This run uses the ASAP7 PDK with modified .lib files. The gates' delay, capacitance and power values were changed, so the results differ from those of the original ASAP7. The other PDK files (.lef, .gds, wire RC) are unchanged.

## src/rtl/ram_lsu_pkg.sv

```systemverilog
// Shared types and helpers for the byte-enabled RAM load/store initiator.
// Latency: n/a (declarations only).
// Backpressure: n/a.
//
// Contents: size encodings, FSM states, byte-mask/size helpers and the
// load-pipeline tag layout.
package ram_lsu_pkg;

  localparam logic [1:0] SZ_BYTE = 2'd0;
  localparam logic [1:0] SZ_HALF = 2'd1;
  localparam logic [1:0] SZ_WORD = 2'd2;

  typedef enum logic {
    IDLE   = 1'b0,
    SECOND = 1'b1
  } state_t;

  // Travels alongside each issued read so the returning ram_q can be
  // interpreted one cycle later.
  typedef struct packed {
    logic       vld;     // a read was issued last cycle
    logic [1:0] off;     // byte offset of the original request
    logic [1:0] size;    // request size encoding
    logic       sgn;     // sign-extend on completion
    logic       first;   // first half of a split read
    logic       second;  // second half of a split read
  } tag_t;

  // Size 3 is treated as a word.
  function automatic logic [3:0] byte_mask(input logic [1:0] size);
    case (size)
      SZ_BYTE: byte_mask = 4'b0001;
      SZ_HALF: byte_mask = 4'b0011;
      default: byte_mask = 4'b1111;
    endcase
  endfunction

  function automatic logic [2:0] size_bytes(input logic [1:0] size);
    case (size)
      SZ_BYTE: size_bytes = 3'd1;
      SZ_HALF: size_bytes = 3'd2;
      default: size_bytes = 3'd4;
    endcase
  endfunction

  // True when the access spills past the end of its word.
  function automatic logic is_split(input logic [1:0] off, input logic [1:0] size);
    is_split = ({1'b0, off} + size_bytes(size)) > 3'd4;
  endfunction

endpackage

```

## src/rtl/ram_lsu_align.sv

```systemverilog
// Lane alignment: store shift/mask generation and load merge/extension.
// Latency: purely combinational.
// Backpressure: none; outputs follow inputs.
//
// Ports:
//   st_off/st_size/st_second/st_wdata -> st_wren/st_data  (store side)
//   ld_off/ld_size/ld_signed/ld_second/ld_q/ld_lo -> ld_data (load side)
module ram_lsu_align
  import ram_lsu_pkg::*;
(
  input  logic [1:0]  st_off,
  input  logic [1:0]  st_size,
  input  logic        st_second,
  input  logic [31:0] st_wdata,
  output logic [3:0]  st_wren,
  output logic [31:0] st_data,
  input  logic [1:0]  ld_off,
  input  logic [1:0]  ld_size,
  input  logic        ld_signed,
  input  logic        ld_second,
  input  logic [31:0] ld_q,
  input  logic [31:0] ld_lo,
  output logic [31:0] ld_data
);

  logic [7:0]  mask_wide;
  logic [63:0] data_wide;
  logic [63:0] ld_wide;
  logic [31:0] ld_aligned;

  // Shifting into a two-word window yields both halves of a split access at
  // once: the low word is the first RAM access, the high word the second.
  always_comb begin
    mask_wide = {4'b0000, byte_mask(st_size)} << st_off;
    data_wide = {32'h0, st_wdata} << {st_off, 3'b000};
    if (st_second) begin
      st_wren = mask_wide[7:4];
      st_data = data_wide[63:32];
    end else begin
      st_wren = mask_wide[3:0];
      st_data = data_wide[31:0];
    end
  end

  // The low buffer holds the whole first word; selecting 32 bits starting at
  // the byte offset picks lanes off..3 of it followed by the second word.
  always_comb begin
    ld_wide    = ld_second ? {ld_q, ld_lo} : {32'h0, ld_q};
    ld_aligned = ld_wide[{ld_off, 3'b000} +: 32];
    case (ld_size)
      SZ_BYTE: ld_data = {{24{ld_signed & ld_aligned[7]}}, ld_aligned[7:0]};
      SZ_HALF: ld_data = {{16{ld_signed & ld_aligned[15]}}, ld_aligned[15:0]};
      default: ld_data = ld_aligned;
    endcase
  end

endmodule

```

## src/rtl/ram_lsu.sv

```systemverilog
// Load/store initiator for a byte-enabled simple-dual-port RAM; splits unaligned accesses.
// Latency: aligned load rsp 2 cycles after accept, split load 3 cycles; stores have no rsp.
// Backpressure: req_ready drops for the one cycle a split's second access issues; rsp has none.
//
// Ports:
//   clock, reset_n                      clock and async active-low reset
//   req_valid/req_ready/req_write/req_size/req_signed/req_addr/req_wdata  request
//   rsp_valid, rsp_rdata                extended load data, one-cycle pulse
//   ram_data/ram_wraddress/ram_wren     RAM write port
//   ram_rdaddress/ram_rden/ram_q        RAM read port (q one cycle after address)
module ram_lsu
  import ram_lsu_pkg::*;
#(
  parameter int DATA_WIDTH = 32,
  parameter int ADDR_WIDTH = 8
) (
  input  logic                  clock,
  input  logic                  reset_n,
  input  logic                  req_valid,
  output logic                  req_ready,
  input  logic                  req_write,
  input  logic [1:0]            req_size,
  input  logic                  req_signed,
  input  logic [ADDR_WIDTH+1:0] req_addr,
  input  logic [DATA_WIDTH-1:0] req_wdata,
  output logic                  rsp_valid,
  output logic [DATA_WIDTH-1:0] rsp_rdata,
  output logic [DATA_WIDTH-1:0] ram_data,
  output logic [ADDR_WIDTH-1:0] ram_wraddress,
  output logic [ADDR_WIDTH-1:0] ram_rdaddress,
  output logic [3:0]            ram_wren,
  output logic                  ram_rden,
  input  logic [DATA_WIDTH-1:0] ram_q
);

  localparam logic [ADDR_WIDTH-1:0] WA_ONE = ADDR_WIDTH'(1);

  state_t state, state_nxt;

  logic accept;
  logic req_split;

  // Request held for the second half of a split access.
  logic                  l_write;
  logic                  l_signed;
  logic [1:0]            l_size;
  logic [1:0]            l_off;
  logic [ADDR_WIDTH-1:0] l_wa;
  logic [31:0]           l_wdata;

  // The access being presented to the RAM this cycle.
  logic                  iss;
  logic                  i_write;
  logic                  i_signed;
  logic                  i_first;
  logic                  i_second;
  logic [1:0]            i_size;
  logic [1:0]            i_off;
  logic [ADDR_WIDTH-1:0] i_wa;
  logic [31:0]           i_wdata;

  tag_t        s1_tag, tag_nxt;
  logic [31:0] lo_buf;
  logic [3:0]  st_wren;
  logic [31:0] st_data;
  logic [31:0] ld_data;

  assign req_split = is_split(req_addr[1:0], req_size);
  assign accept    = req_valid && req_ready;

  // ---------------- FSM: state register ----------------
  always_ff @(posedge clock or negedge reset_n) begin
    if (!reset_n) state <= IDLE;
    else          state <= state_nxt;
  end

  // ---------------- FSM: next state ----------------
  always_comb begin
    state_nxt = state;
    case (state)
      IDLE:    if (accept && req_split) state_nxt = SECOND;
      SECOND:  state_nxt = IDLE;
      default: state_nxt = IDLE;
    endcase
  end

  // ---------------- FSM: outputs / issue select ----------------
  always_comb begin
    req_ready = 1'b0;
    iss       = 1'b0;
    i_write   = req_write;
    i_signed  = req_signed;
    i_size    = req_size;
    i_off     = req_addr[1:0];
    i_wa      = req_addr[ADDR_WIDTH+1:2];
    i_wdata   = req_wdata;
    i_first   = req_split;
    i_second  = 1'b0;
    case (state)
      IDLE: begin
        // reset_n gating keeps ready low while reset is held.
        req_ready = reset_n;
        iss       = req_valid & reset_n;
      end
      SECOND: begin
        iss      = 1'b1;
        i_write  = l_write;
        i_signed = l_signed;
        i_size   = l_size;
        i_off    = l_off;
        i_wa     = l_wa + WA_ONE;  // wraps to word 0 at the top of the RAM
        i_wdata  = l_wdata;
        i_first  = 1'b0;
        i_second = 1'b1;
      end
      default: ;
    endcase
  end

  // ---------------- split request latch ----------------
  always_ff @(posedge clock or negedge reset_n) begin
    if (!reset_n) begin
      l_write  <= 1'b0;
      l_signed <= 1'b0;
      l_size   <= 2'd0;
      l_off    <= 2'd0;
      l_wa     <= '0;
      l_wdata  <= 32'h0;
    end else if (state == IDLE && accept && req_split) begin
      l_write  <= req_write;
      l_signed <= req_signed;
      l_size   <= req_size;
      l_off    <= req_addr[1:0];
      l_wa     <= req_addr[ADDR_WIDTH+1:2];
      l_wdata  <= req_wdata;
    end
  end

  // ---------------- lane alignment ----------------
  ram_lsu_align u_align (
    .st_off    (i_off),
    .st_size   (i_size),
    .st_second (i_second),
    .st_wdata  (i_wdata),
    .st_wren   (st_wren),
    .st_data   (st_data),
    .ld_off    (s1_tag.off),
    .ld_size   (s1_tag.size),
    .ld_signed (s1_tag.sgn),
    .ld_second (s1_tag.second),
    .ld_q      (ram_q),
    .ld_lo     (lo_buf),
    .ld_data   (ld_data)
  );

  assign ram_wren      = (iss && i_write) ? st_wren : 4'b0000;
  assign ram_rden      = iss & ~i_write;
  assign ram_wraddress = i_wa;
  assign ram_rdaddress = i_wa;
  assign ram_data      = st_data;

  // ---------------- load pipeline ----------------
  always_comb begin
    tag_nxt        = '0;
    tag_nxt.vld    = iss & ~i_write;
    tag_nxt.off    = i_off;
    tag_nxt.size   = i_size;
    tag_nxt.sgn    = i_signed;
    tag_nxt.first  = i_first;
    tag_nxt.second = i_second;
  end

  // The tag lines up with ram_q one cycle after the read was issued.
  always_ff @(posedge clock or negedge reset_n) begin
    if (!reset_n) s1_tag <= '0;
    else          s1_tag <= tag_nxt;
  end

  always_ff @(posedge clock or negedge reset_n) begin
    if (!reset_n) begin
      lo_buf    <= 32'h0;
      rsp_valid <= 1'b0;
      rsp_rdata <= '0;
    end else begin
      if (s1_tag.vld && s1_tag.first) lo_buf <= ram_q;
      rsp_valid <= s1_tag.vld & ~s1_tag.first;
      if (s1_tag.vld && !s1_tag.first) rsp_rdata <= ld_data;
    end
  end

endmodule

```

## config.mk

```make
export PLATFORM = asap7
export DESIGN_NAME = ram_lsu
export DESIGN_NICKNAME = d
export VERILOG_FILES = /design/src/rtl/ram_lsu_pkg.sv /design/src/rtl/ram_lsu_align.sv /design/src/rtl/ram_lsu.sv
export SDC_FILE = /design/constraint.sdc
export NUM_CORES = 1
export LEC_CHECK = 0
export BUFFER_PORTS_ARGS = -buffer_cell BUFx2_ASAP7_75t_R
export CAP_MARGIN = 25
export CORE_ASPECT_RATIO = 0.75
export CORE_MARGIN = 1
export CORE_UTILIZATION = 30
export CORNER = TC
export DETAILED_ROUTE_END_ITERATION = 12
export MAX_ROUTING_LAYER = M5
export PLACE_DENSITY = 0.54
export SLEW_MARGIN = 20
export SYNTH_ARGS = -nofsm -noshare
export SYNTH_HDL_FRONTEND = slang
export SYNTH_SLANG_ARGS = --single-unit
export TC_NLDM_LIB_FILES = /design/modified/asap7sc7p5t_AO_RVT_TT_nldm_211120.lib /design/modified/asap7sc7p5t_INVBUF_RVT_TT_nldm_220122.lib /design/modified/asap7sc7p5t_OA_RVT_TT_nldm_211120.lib /design/modified/asap7sc7p5t_SIMPLE_RVT_TT_nldm_211120.lib /design/modified/asap7sc7p5t_SEQ_RVT_TT_nldm_220123.lib
export TNS_END_PERCENT = 30
```

## constraint.sdc

```tcl
# times in ps, capacitances in fF
create_clock -name clock -period 310 [get_ports clock]
set_input_delay 31 -clock clock [delete_from_list [all_inputs] [get_ports clock]]
set_output_delay 31 -clock clock [all_outputs]
set_load 5 [all_outputs]
```

## asap7_excerpts/config.mk

```make
# From asap7/config.mk (excerpt)
# The design's config.mk overrides what is set with ?=.
export DONT_USE_CELLS          = *x1p*_ASAP7* *xp*_ASAP7*
export DONT_USE_CELLS          += SDF* ICG*
export IO_PLACER_H             ?= M4
export IO_PLACER_V             ?= M5
export PLACE_DENSITY ?= 0.60
export MIN_ROUTING_LAYER       ?= M2
export MIN_CLK_ROUTING_LAYER   ?= M4
export MAX_ROUTING_LAYER       ?= M7
```

## asap7_excerpts/tech.lef

```lef
# From asap7/lef/asap7_tech_1x_201209.lef (excerpt)
LAYER M2
  TYPE ROUTING ;
  DIRECTION HORIZONTAL ;
  WIDTH 0.018 ;
  PITCH 0.045 0.036 ;
END M2
LAYER M3
  TYPE ROUTING ;
  DIRECTION VERTICAL ;
  PITCH 0.036 ;
  WIDTH 0.018 ;
END M3
LAYER M4
  TYPE ROUTING ;
  DIRECTION HORIZONTAL ;
  PITCH 0.048 ;
  WIDTH 0.024 ;
END M4
LAYER M5
  TYPE ROUTING ;
  DIRECTION VERTICAL ;
  PITCH 0.048 ;
  WIDTH 0.024 ;
END M5
LAYER M6
  TYPE ROUTING ;
  DIRECTION HORIZONTAL ;
  PITCH 0.064 ;
  WIDTH 0.032 ;
END M6
LAYER M7
  TYPE ROUTING ;
  DIRECTION VERTICAL ;
  PITCH 0.064 ;
  WIDTH 0.032 ;
  TYPE ROUTING ;
  DIRECTION VERTICAL ;
END M7
# From asap7/lef/asap7sc7p5t_28_R_1x_220121a.lef (excerpt)
SITE asap7sc7p5t
  CLASS CORE ;
  SIZE 0.054 BY 0.270 ;
END asap7sc7p5t
```

## asap7_excerpts/setRC.tcl

```tcl
# From asap7/setRC.tcl (excerpt)
# Resistance in kohm and capacitance in fF, per um of wire. Final timing uses extracted values instead.
set_layer_rc -layer M2 -resistance 4.62311E-02 -capacitance 1.84542E-01
set_layer_rc -layer M3 -resistance 3.63251E-02 -capacitance 1.53955E-01
set_layer_rc -layer M4 -resistance 2.03083E-02 -capacitance 1.89434E-01
set_layer_rc -layer M5 -resistance 1.93005E-02 -capacitance 1.71593E-01
set_layer_rc -layer M6 -resistance 1.18619E-02 -capacitance 1.76146E-01
set_layer_rc -layer M7 -resistance 1.25311E-02 -capacitance 1.47030E-01
set_wire_rc -signal -resistance 3.23151E-02 -capacitance 1.73323E-01
set_wire_rc -clock -resistance 5.13971E-02 -capacitance 1.44549E-01
```

## asap7_excerpts/modified/cells.lib

```liberty
/* Modified .lib (not the original ASAP7 values) */
/* An excerpt, not the whole library; the values are the modified ones that the flow read. It holds,
   for a selection of cell families, the type with the most total area after synthesis of the first
   run. It also covers part of the worst setup path after layout of the first run. Some of that
   path's arcs have their delay table, with only the index points near the path's slews and loads.
   Where several tables fit an arc's edges, the slowest sets its delay; tables that set no delay on
   this path are left out. Further tables are examples, with their first few index points only.
   Units and nominal conditions, the same in each file, are given once. Everything else is left out.
   */
/* /design/modified/asap7sc7p5t_AO_RVT_TT_nldm_211120.lib (modified) */
library (asap7sc7p5t_AO_RVT_TT_nldm_211120) {
  delay_model : table_lookup;
  capacitive_load_unit (1,ff);
  leakage_power_unit : "1pW";
  time_unit : "1ps";
  voltage_unit : "1V";
  nom_voltage : 0.7;
  lu_table_template (delay_template_7x7_x1) {
    variable_1 : input_net_transition;
    variable_2 : total_output_net_capacitance;
  }
  power_lut_template (power_template_7x7_x1) {
    variable_1 : input_transition_time;
    variable_2 : total_output_net_capacitance;
  }
  cell (AO21x1_ASAP7_75t_R) {
    area : 0.08748;
    leakage_power () {
      value : 160.16;
    }
    pin (Y) {
      direction : output;
      function : "(A1 * A2) + (B)";
      timing () {
        related_pin : "A1";
        timing_sense : positive_unate;
        timing_type : combinational;
        cell_rise (delay_template_7x7_x1) {
          index_1 ("5, 10, 20");
          index_2 ("0.72, 1.44, 2.88");
          values ( \
            "15.6505, 18.7223, 24.3041", \
            "16.6904, 19.7607, 25.3374", \
            "18.6007, 21.6742, 27.2622" \
          );
        }
      }
      internal_power () {
        related_pin : "B";
        when : "(!A1 * !A2)";
        rise_power (power_template_7x7_x1) {
          index_1 ("5, 10");
          index_2 ("0.72, 1.44");
          values ( \
            "0.0535682, 0.0557168", \
            "0.0513634, 0.0533906" \
          );
        }
      }
    }
    pin (A1) {
      direction : input;
      capacitance : 0.533784;
    }
    pin (A2) {
      direction : input;
      capacitance : 0.547219;
    }
    pin (B) {
      direction : input;
      capacitance : 0.547908;
    }
  }
}
/* /design/modified/asap7sc7p5t_INVBUF_RVT_TT_nldm_220122.lib (modified) */
library (asap7sc7p5t_INVBUF_RVT_TT_nldm_211120) {
  lu_table_template (delay_template_7x7_x1) {
    variable_1 : input_net_transition;
    variable_2 : total_output_net_capacitance;
  }
  cell (BUFx12f_ASAP7_75t_R) {
    area : 0.26244;
    pin (Y) {
      direction : output;
      function : "A";
      timing () {
        related_pin : "A";
        timing_sense : positive_unate;
        timing_type : combinational;
        cell_rise (delay_template_7x7_x1) {
          index_1 ("10, 20, 40");
          index_2 ("5.76, 11.52, 23.04");
          values ( \
            "17.6394, 20.3289, 25.0104", \
            "21.0018, 23.6783, 28.3632", \
            "26.0645, 28.8105, 33.5901" \
          );
        }
      }
    }
    pin (A) {
      direction : input;
      capacitance : 2.64745;
    }
  }
  cell (BUFx2_ASAP7_75t_R) {
    area : 0.0729;
    leakage_power () {
      value : 133.697;
    }
    pin (Y) {
      direction : output;
      function : "A";
    }
    pin (A) {
      direction : input;
      capacitance : 0.603735;
    }
  }
  cell (BUFx4f_ASAP7_75t_R) {
    area : 0.11664;
    pin (Y) {
      direction : output;
      function : "A";
      timing () {
        related_pin : "A";
        timing_sense : positive_unate;
        timing_type : combinational;
        cell_fall (delay_template_7x7_x1) {
          index_1 ("5, 10, 20");
          index_2 ("2.88, 5.76, 11.52");
          values ( \
            "18.2606, 21.411, 26.8174", \
            "20.1429, 23.1911, 28.6205", \
            "23.8586, 26.9784, 32.3944" \
          );
        }
      }
    }
    pin (A) {
      direction : input;
      capacitance : 1.13473;
    }
  }
  cell (INVx1_ASAP7_75t_R) {
    area : 0.04374;
    leakage_power () {
      value : 32.7416;
    }
    pin (Y) {
      direction : output;
      function : "!A";
      timing () {
        related_pin : "A";
        timing_sense : negative_unate;
        timing_type : combinational;
        cell_rise (delay_template_7x7_x1) {
          index_1 ("5, 10, 20");
          index_2 ("0.72, 1.44, 2.88");
          values ( \
            "4.21336, 6.00316, 9.50105", \
            "5.30661, 7.0857, 10.5609", \
            "7.07185, 9.31385, 12.9104" \
          );
        }
      }
    }
    pin (A) {
      direction : input;
      capacitance : 0.644725;
    }
  }
}
/* /design/modified/asap7sc7p5t_OA_RVT_TT_nldm_211120.lib (modified) */
library (asap7sc7p5t_OA_RVT_TT_nldm_211120) {
  lu_table_template (delay_template_7x7_x1) {
    variable_1 : input_net_transition;
    variable_2 : total_output_net_capacitance;
  }
  power_lut_template (power_template_7x7_x1) {
    variable_1 : input_transition_time;
    variable_2 : total_output_net_capacitance;
  }
  cell (OA211x2_ASAP7_75t_R) {
    area : 0.11664;
    leakage_power () {
      value : 144.186;
    }
    pin (Y) {
      direction : output;
      function : "(A1 * B * C) + (A2 * B * C)";
      timing () {
        related_pin : "B";
        timing_sense : positive_unate;
        timing_type : combinational;
        when : "(A1 * A2 * C)";
        cell_fall (delay_template_7x7_x1) {
          index_1 ("10, 20, 40");
          index_2 ("1.44, 2.88");
          values ( \
            "32.0468, 35.5639", \
            "34.9181, 38.4183", \
            "41.5232, 44.9771" \
          );
        }
      }
      internal_power () {
        related_pin : "C";
        when : "(!A1 * A2 * B)";
        rise_power (power_template_7x7_x1) {
          index_1 ("5, 10");
          index_2 ("1.44, 2.88");
          values ( \
            "0.136838, 0.141333", \
            "0.135405, 0.140001" \
          );
        }
      }
    }
    pin (A1) {
      direction : input;
      capacitance : 0.517378;
    }
    pin (A2) {
      direction : input;
      capacitance : 0.547922;
    }
    pin (B) {
      direction : input;
      capacitance : 0.417441;
    }
    pin (C) {
      direction : input;
      capacitance : 0.428721;
    }
  }
  cell (OA21x2_ASAP7_75t_R) {
    area : 0.10206;
    pin (Y) {
      direction : output;
      function : "(A1 * B) + (A2 * B)";
      timing () {
        related_pin : "A1";
        timing_sense : positive_unate;
        timing_type : combinational;
        cell_fall (delay_template_7x7_x1) {
          index_1 ("5, 10, 20, 40");
          index_2 ("1.44, 2.88, 5.76");
          values ( \
            "20.7574, 23.7907, 28.7809", \
            "21.8516, 24.8764, 29.8741", \
            "24.0471, 27.0684, 32.0692", \
            "28.0478, 31.09, 36.1264" \
          );
        }
      }
    }
    pin (A1) {
      direction : input;
      capacitance : 0.587965;
    }
    pin (A2) {
      direction : input;
      capacitance : 0.619984;
    }
    pin (B) {
      direction : input;
      capacitance : 0.607013;
    }
  }
}
/* /design/modified/asap7sc7p5t_SIMPLE_RVT_TT_nldm_211120.lib (modified) */
library (asap7sc7p5t_SIMPLE_RVT_TT_nldm_211120) {
  lu_table_template (delay_template_7x7_x1) {
    variable_1 : input_net_transition;
    variable_2 : total_output_net_capacitance;
  }
  cell (AND2x2_ASAP7_75t_R) {
    area : 0.08748;
    leakage_power () {
      value : 214.194;
    }
    pin (Y) {
      direction : output;
      function : "(A * B)";
      timing () {
        related_pin : "A";
        timing_sense : positive_unate;
        timing_type : combinational;
        cell_rise (delay_template_7x7_x1) {
          index_1 ("5, 10");
          index_2 ("1.44, 2.88");
          values ( \
            "14.9124, 17.6622", \
            "15.842, 18.5835" \
          );
        }
      }
    }
    pin (A) {
      direction : input;
      capacitance : 0.420494;
    }
    pin (B) {
      direction : input;
      capacitance : 0.4579;
    }
  }
  cell (NAND2x1_ASAP7_75t_R) {
    area : 0.08748;
    leakage_power () {
      value : 101.271;
    }
    pin (Y) {
      direction : output;
      function : "(!A) + (!B)";
      timing () {
        related_pin : "B";
        timing_sense : negative_unate;
        timing_type : combinational;
        cell_fall (delay_template_7x7_x1) {
          index_1 ("20, 40");
          index_2 ("0.72, 1.44");
          values ( \
            "8.2748, 10.6181", \
            "10.452, 13.6884" \
          );
        }
      }
    }
    pin (A) {
      direction : input;
      capacitance : 1.14861;
    }
    pin (B) {
      direction : input;
      capacitance : 1.14878;
    }
  }
  cell (NOR2x1_ASAP7_75t_R) {
    area : 0.08748;
    leakage_power () {
      value : 97.6547;
    }
    pin (Y) {
      direction : output;
      function : "(!A * !B)";
      timing () {
        related_pin : "A";
        timing_sense : negative_unate;
        timing_type : combinational;
        cell_rise (delay_template_7x7_x1) {
          index_1 ("5, 10, 20");
          index_2 ("0.72, 1.44");
          values ( \
            "5.50771, 7.17269", \
            "6.40001, 8.07812", \
            "7.81672, 9.68403" \
          );
        }
      }
    }
    pin (A) {
      direction : input;
      capacitance : 0.911238;
    }
    pin (B) {
      direction : input;
      capacitance : 0.925634;
    }
  }
  cell (OR2x6_ASAP7_75t_R) {
    area : 0.17496;
    pin (Y) {
      direction : output;
      function : "(A) + (B)";
      timing () {
        related_pin : "B";
        timing_sense : positive_unate;
        timing_type : combinational;
        cell_fall (delay_template_7x7_x1) {
          index_1 ("40, 80");
          index_2 ("5.76, 11.52");
          values ( \
            "39.7663, 44.6115", \
            "47.8847, 52.9351" \
          );
        }
      }
    }
    pin (A) {
      direction : input;
      capacitance : 0.915084;
    }
    pin (B) {
      direction : input;
      capacitance : 0.902628;
    }
  }
  cell (OR3x1_ASAP7_75t_R) {
    area : 0.08748;
    leakage_power () {
      value : 75.0777;
    }
    pin (Y) {
      direction : output;
      function : "(A) + (B) + (C)";
    }
    pin (A) {
      direction : input;
      capacitance : 0.532358;
    }
    pin (B) {
      direction : input;
      capacitance : 0.497756;
    }
    pin (C) {
      direction : input;
      capacitance : 0.498013;
    }
  }
  cell (TIEHIx1_ASAP7_75t_R) {
    area : 0.04374;
    leakage_power () {
      value : 0.701466;
    }
    pin (H) {
      direction : output;
      function : "1";
    }
  }
  cell (XOR2x2_ASAP7_75t_R) {
    area : 0.16038;
    leakage_power () {
      value : 224.937;
    }
    pin (Y) {
      direction : output;
      function : "(A * !B) + (!A * B)";
      timing () {
        related_pin : "A";
        timing_sense : positive_unate;
        timing_type : combinational;
        when : "!B";
        cell_rise (delay_template_7x7_x1) {
          index_1 ("5, 10, 20");
          index_2 ("1.44, 2.88");
          values ( \
            "15.4542, 18.0752", \
            "16.2635, 18.8827", \
            "17.7641, 20.3711" \
          );
        }
      }
    }
    pin (A) {
      direction : input;
      capacitance : 1.04055;
    }
    pin (B) {
      direction : input;
      capacitance : 1.0984;
    }
  }
}
/* /design/modified/asap7sc7p5t_SEQ_RVT_TT_nldm_220123.lib (modified) */
library (asap7sc7p5t_SEQ_RVT_TT_nldm_220123) {
  lu_table_template (delay_template_7x7) {
    variable_1 : input_net_transition;
    variable_2 : total_output_net_capacitance;
  }
  power_lut_template (passive_power_template_7x1) {
    variable_1 : input_transition_time;
  }
  cell (DFFASRHQNx1_ASAP7_75t_R) {
    area : 0.37908;
    leakage_power () {
      value : 357.808;
    }
    pin (QN) {
      direction : output;
      function : "IQN";
      timing () {
        related_pin : "CLK";
        timing_sense : non_unate;
        timing_type : rising_edge;
        cell_fall (delay_template_7x7) {
          index_1 ("10, 20, 40");
          index_2 ("2.88, 5.76");
          values ( \
            "59.9825, 71.6658", \
            "62.9064, 74.5918", \
            "67.8373, 79.5262" \
          );
        }
      }
    }
    pin (CLK) {
      direction : input;
      capacitance : 0.523076;
      internal_power () {
        when : "(!D * !RESETN * !SETN * !QN)";
        rise_power (passive_power_template_7x1) {
          index_1 ("5, 10, 20");
          values ( \
            "0.240313, 0.237697, 0.233305" \
          );
        }
      }
    }
    pin (D) {
      direction : input;
      capacitance : 0.634697;
    }
    pin (RESETN) {
      direction : input;
      capacitance : 0.835963;
    }
    pin (SETN) {
      direction : input;
      capacitance : 1.21978;
    }
    ff (IQN,IQNN) {
      clear : "!SETN";
      clocked_on : "CLK";
      next_state : "!D";
      preset : "!RESETN";
    }
  }
}
```

Results with the modified .lib:
==> Cells and area after synthesis of the first run, for the excerpt's cell types <==
{ "synth_cells_by_type": {"columns": ["cell", "count", "total_area_um2"], "rows": [
  ["DFFASRHQNx1", 112, 42.457],
  ["AO21x1", 201, 17.583],
  ["OA211x2", 61, 7.115],
  ["NOR2x1", 74, 6.474],
  ["AND2x2", 73, 6.386],
  ["BUFx2", 73, 5.322],
  ["NAND2x1", 56, 4.899],
  ["INVx1", 77, 3.368],
  ["OA21x2", 23, 2.347],
  ["OR3x1", 26, 2.274],
  ["BUFx12f", 4, 1.050],
  ["XOR2x2", 2, 0.321],
  ["OR2x6", 1, 0.175],
  ["BUFx4f", 1, 0.117],
  ["TIEHIx1", 1, 0.044],
  ["other types (16)", 151, 16.927],
  ["total", 936, 116.859]
]} }

==> Slew, load and delay along the final worst setup path of the first run <==
With extracted wires. A load is pins plus wire; the timer also models wire resistance, so a delay can differ from the table's value at that load.
{ "layout_launch": {"kind": "register to output", "launch_clk_at_ps": 64.5} }
{ "layout_path_arcs": {"columns": ["cell", "pins", "edge_in_out", "input_wire_delay_ps", "in_slew_ps", "fanout", "load_cap_fF", "cell_delay_ps"], "rows": [
  ["DFFASRHQNx1", "CLK to QN", "rise to fall", 0.0, 25.0, 4, 4.77, 71.5],
  ["OR2x6", "B to Y", "fall to fall", 0.5, 46.4, 3, 5.87, 41.0],
  ["NAND2x2", "A to Y", "fall to rise", 0.3, 16.5, 4, 6.43, 19.7],
  ["BUFx12f", "A to Y", "rise to rise", 0.5, 29.3, 25, 20.65, 25.9],
  ["NAND2x1", "B to Y", "rise to fall", 8.2, 35.6, 1, 0.49, 9.0],
  ["OA211x2", "B to Y", "fall to fall", 0.0, 10.0, 2, 1.29, 31.7],
  ["OA21x2", "A1 to Y", "fall to fall", 0.1, 12.9, 1, 0.72, 21.0],
  ["OA21x2", "A1 to Y", "fall to fall", 0.1, 7.6, 1, 1.28, 21.0],
  ["BUFx4f", "A to Y", "fall to fall", 0.1, 9.3, 1, 5.24, 22.1]
]} }
{ "layout_capture": {"arrival_ps": 337.8, "required_time_ps": 279.0, "slack_ps": -58.8} }

Results with the modified .lib:
==> results.yml, run 1 <==
status:
  status: "complete, but fails checks"
  violations: "negative setup slack"
grt:
  use_m3: 0.145
  grtUsagem2: 0.203
  grt_use_total: 0.106
  grt_overflow: 0
  first_global_vias: 8888
  grt_pass1_wl_um: 4880
  grt.busiest_layer: "M2"
  grtUsagem4: 0.0243
  grt_max_degree: 78
floorplanning:
  die_h_um: 19.1
  core_um2: 387
  rows: 63
  chipWidth_um: 24.8
  io_pins: 168
  initial_core_util: 0.302
  die_area_um2: 473
timing:
  grt_setup_unrepaired: "yes"
  skew_ps: 5.51
  maxSlewViolCount: 0
  fin_crit_sh: 1.19
  worst_slew_pin_slew_ps: 206
  hold_viol: 0
  slew_headroom: 0.356
  finalSetupViolations: 52
  fin_crit_ps: 369
  max_freq_mhz: 2710
  setup_ws_ps: -58.8
detailed_routing:
  antenna_left: 0
  vias: 9753
  via_per_inst: 7.06
  routedWlPerCell_um: 2.29
  drcViolationCount: 0
  dr.pass1.iters: 4
  detail_route.iter0.violations: 203
  drt_wl_total_um: 3170
critical_path:
  crit_arrival_ps: 338
  crit_path_start_kind: "flip-flop"
  critPathLaunch: "state"
  crit_fanout: 25
  r2r-end: "rsp_rdata[12]"
  critPathCaptureType: "output port"
  crit_path_end: "ram_data[24]"
  worstPathRequired_ps: 279
  rr_worst_depth: 7
  path_class: "flip-flop to output port"
  r2r-start: "s1_tag[5]"
  ff2ff_setup_slack_ps: 7
power:
  p_per_area_nw_per_um2: 10300
  p_leak_uw: 0.119
  ir_worst_vdd_uv: 3980
cts:
  clk_path_buf_depth: 2
  cts_tree: "done"
  clock_sinks: 112
  clkTransAtPathRegs_ps: 25
  cts-buffers-inserted: 9
  clockRootBuffer: "BUFx8"
  clk_latency_ps: 67
  htreeDepth: 3
synthesis:
  yosysTopAreaCell: "DFFASRHQNx1"
  synthCells: 936
  yosysSeqAreaShare: 0.363
  synthAdderAreaFrac: 0
  synthSimpleGateAreaFrac: 0.231
  syn_avg_cell_area_um2: 0.125
  synth.distinct_cells: 31
  synth_xor_area_frac: 0.00274
  netlist_area_um2: 117
  ys_seq_elements: 112
  synth.yosys.warnings: 1
  synth_comb_area_leader: "compound AO/OA/AOI/OAI gates"
  synth_flop_cell: "DFFASRHQNx1"
  yosys.cell_count.top_type: "AO21x1"
  synth_compound_area_frac: 0.307
  synthTopCellsByArea: "DFFASRHQNx1 (36%), AO21x1 (15%), OA211x2 (6.1%)"
  ys_async_sr_fraction: 1.00
  synth_top_area_frac: 0.363
  netlist_top_cells_count: "AO21x1 (201), DFFASRHQNx1 (112), INVx1 (77), NOR2x1 (74)"
place:
  place_area_um2: 134
  gp_congestion: 0.615
  dp_hpwl_um: 2300
  pre_cts_ws_ps: 12.9
  port_buffers: 167
  dp.cells: 1285
finish:
  area_delta_synth_final_pct: 23.4
  design_area_um2: 144
  antenna_cells: 0
  final_util: 0.373
  instances_no_fill: 1381
  final_nets: 1331
  layout-drive-gt1-share: 0.397
job:
  cap_violations: 0
min_path:
  hold_class: "input port to flip-flop"
## cells by family (layout without fill, tap and decap cells)
group / count (synthesis) / in the layout
buffers and inverters: 167 / 375
XOR/XNOR: 2 / 2
AO/OA/AOI/OAI: 347 / 347
flip-flops: 112 / 112
other: 1 / 112
AND/OR/NAND/NOR: 307 / 307
## layer usage
metal	vias to the layer above	wire length, um
M1	3703	-
M2	5382	1370
M3	527	1410
M4	141	234
M5	0	151
M6	0	0
M7	-	0
## layout make-up
class	count	area, um2
Clock buffer	9	1.57
Tap cell	126	3.67
Multi-Input combinational cell	656	63.3
Fill cell	1950	242
Sequential cell	112	42.5
Tie cell	112	4.90
Timing Repair Buffer	282	22.9
Inverter	77	3.38
Clock inverter	7	2.13
## worst max-delay path: stages (launching register included)
cell	delay (ps)
DFFASRHQNx1	72
OR2x6	41
NAND2x2	20
BUFx12f	26
NAND2x1	9
OA211x2	32
OA21x2	21
OA21x2	21
BUFx4f	22
## flip-flops by register name, summed over array words and instances, names as in the netlist
name and cells:
s1_tag 8, l_wa 8, l_off 2, l_write 1
rsp_valid 1, lo_buf 32, l_signed 1, rsp_rdata 32
state 1, l_size 2, l_wdata 24
## worst min-delay path by stage
stage / slack (ps) / end / depth (start not counted) / from
global route: 0.4 / l_wdata[26] / 3 / req_wdata[26]
global placement: 49 / l_wdata[22] / 1 / reset_n
floorplan: 13 / l_off[0] / 0 / reset_n
finish: 5 / l_wa[2] / 3 / req_addr[4]
CTS: 0.09 / l_wdata[31] / 3 / req_wdata[31]
detailed placement: 48 / l_wdata[22] / 1 / reset_n
## per-stage QoR
stage	setup TNS, ps	hold WS [ps]	power, uW
final	-2034	5.45	1480
after global routing	-2658	0.369	1540
after CTS	-2177	0.0897	1490
after detailed placement	0	48.5	1190
after global placement	0	49.1	1190
after floorplan	-1.17	12.6	1050
## where the power goes
group / leakage, uW / internal, uW / switching, uW
combinational: 0.0916 / 222 / 399
sequential: 0.0241 / 487 / 93.0
clock: 0.00298 / 80.1 / 198
total: 0.119 / 789 / 690
## layout by cell type, fill, tap and decap left out
cell / n
CKINVDCx10: 3
XOR2x2: 2
BUFx2: 216
NAND2x1: 56
NOR2x1: 74
BUFx4f: 2
BUFx4: 1
AOI22x1: 17
AND4x1: 2
AO32x1: 3
OA21x2: 23
AO21x1: 199
OAI21x1: 5
TIEHIx1: 112
BUFx10: 2
OA31x2: 7
AND2x2: 73
NAND2x2: 1
DFFASRHQNx1: 112
AO21x2: 6
INVx2: 1
AO22x2: 1
INVx6: 1
CKINVDCx5p33: 3
BUFx6f: 12
OA22x2: 8
OR3x1: 26
OAI22x1: 1
AOI21x1: 8
OR2x2: 16
BUFx3: 47
INVx1: 76
OA211x2: 61
AOI211x1: 1
BUFx12f: 2
AO22x1: 7
BUFx8: 9
AND3x1: 58
OR2x6: 1
## timing repair
item	in CTS	in global routing
setup buffers	2	0
setup endpoints to repair	52	53
cloned	1	0
hold buffers	77	0
pin swaps	7	10
gates resized for setup	38	9
endpoints found under the hold margin	80	0
Note: power is estimated with default switching activity, not from simulation.
==> run 2: changes to the inputs <==
Settings changed: RECOVER_POWER set to 25.
Results with the modified .lib:
==> results.yml, run 2 (same netlist as run 1, synthesis figures left out) <==
power:
  p_per_area_nw_per_um2: 10300
  power_frac_clock: 0.188
  p_switching_uw: 690
  p_int_uw: 789
  ir_worst_vdd_uv: 3980
  switching_share: 0.466
  p_leak_uw: 0.118
  p_comb_frac: 0.420
  p_seq_frac: 0.392
detailed_routing:
  detail_route.iter0.violations: 199
  drt_wl_total_um: 3170
  dr_wl_m4_um: 234
  antenna_left: 0
  drcViolationCount: 0
  wl_m3_um: 1410
  via_per_inst: 7.06
  m2_length_um: 1370
  vias: 9754
  routedWlPerCell_um: 2.29
  dr.pass1.iters: 4
place:
  dp.cells: 1285
  port_buffers: 167
  dp_hpwl_um: 2300
  gp_congestion: 0.615
  pre_cts_ws_ps: 12.9
cts:
  cts_tree: "done"
  htreeDepth: 3
  clk_latency_ps: 67
  clkTransAtPathRegs_ps: 25
  clockRootBuffer: "BUFx8"
  cts-buffers-inserted: 9
  clk_path_buf_depth: 2
  clock_sinks: 112
timing:
  maxSlewViolCount: 0
  slew_headroom: 0.0375
  fin_crit_ps: 369
  setup_ws_ps: -58.8
  max_freq_mhz: 2710
  hold_viol: 0
  grt_setup_unrepaired: "yes"
  skew_ps: 5.36
  hold_slack_ps: 5.45
  fin_crit_sh: 1.19
  setup_tns_ps: -2034
  worst_slew_pin_slew_ps: 308
  finalSetupViolations: 52
floorplanning:
  chipWidth_um: 24.8
  initial_core_util: 0.302
  die_area_um2: 473
  rows: 63
  core_um2: 387
  io_pins: 168
  die_h_um: 19.1
finish:
  instances_no_fill: 1381
  layout_common_cells: "BUFx2 (219), AO21x1 (199), DFFASRHQNx1 (112), TIEHIx1 (112), INVx1 (76)"
  largestRegisters: "lo_buf x32, rsp_rdata x32, l_wdata x24"
  final_util: 0.373
  multiInputGateArea_um2: 63.3
  seqCellArea_um2: 42.5
  final_nets: 1331
  layout-drive-gt1-share: 0.397
  mostFrequentLayoutCell: "BUFx2"
  antenna_cells: 0
  area_delta_synth_final_pct: 23.3
  n_fill_cell: 1950
critical_path:
  crit_fanout: 25
  critPathCaptureType: "output port"
  path_class: "flip-flop to output port"
  crit_path_start_kind: "flip-flop"
  worstPathRequired_ps: 279
  crit_arrival_ps: 338
status:
  violations: "negative setup slack"
  status: "complete, but fails checks"
grt:
  grt_max_degree: 78
  grt_overflow: 0
  grt_use_total: 0.106
  grt_pass1_wl_um: 4880
  first_global_vias: 8888
min_path:
  hold_class: "input port to flip-flop"
job:
  cap_violations: 0
[run 2: cell count changes in the layout (fill, tap and decap cells not counted)]
cell | before | now
BUFx6f | 12 | 11
BUFx4 | 1 | 0
BUFx3 | 47 | 46
BUFx2 | 216 | 219
[run 2: routing by layer]
metal / global-route usage / share of wire / vias to the layer above
M7: - / 0 / -
M6: - / 0 / 0
M5: 0.0282 / 0.048 / 0
M4: 0.0243 / 0.074 / 141
M3: 0.145 / 0.45 / 527
M2: 0.203 / 0.43 / 5383
M1: - / - / 3703
[run 2: critical path: stages, from the launching register on]
cell	delay, ps
DFFASRHQNx1	72
OR2x6	41
NAND2x2	20
BUFx12f	26
NAND2x1	9
OA211x2	32
OA21x2	21
OA21x2	21
BUFx4f	22
[run 2: final timing paths]
kind                          startpoint            end  slack, ps  depth (start not counted)
setup / recovery                   state   ram_data[24]        -59                          8
hold reg to reg            rsp_rdata[25]  rsp_rdata[25]         49                          1
setup reg to reg               s1_tag[5]  rsp_rdata[12]          7                          7
min in group asynchronous        reset_n    l_wdata[14]         29                          3
max in group asynchronous        reset_n     lo_buf[24]        153                          3
hold / removal               req_addr[4]        l_wa[2]          5                          3
[run 2: what timing repair did]
item	4_1_cts	5_1_grt
endpoints found under the setup margin	52	53
gates resized for setup	38	9
hold endpoints to repair	80	0
hold buffers	77	0
gates cloned	1	0
pin swaps	7	10
setup buffers	2	0
[run 2: stage by stage]
stage	total power, uW	instance area (um2)
detailed placement	1190	134
CTS	1490	144
floorplan	1050	122
finish	1480	144
global placement	1190	134
global route	1540	144
[run 2: layout make-up]
class                      instances  area share
sequential                       112       0.295
clock inverter                     7      0.0148
tap                              126      0.0255
tie                              112      0.0340
inverter                          77      0.0235
timing repair buffer             282       0.158
multi-input combinational        656       0.439
clock buffer                       9      0.0109
[run 2: power by group through the flow]
stage	Sequential, uW	Clock, uW	Combinational [uW]
floorplan	579	0	472
global placement	591	0	599
detailed placement	591	0	601
CTS	581	286	621
global route	589	299	655
finish	580	278	621
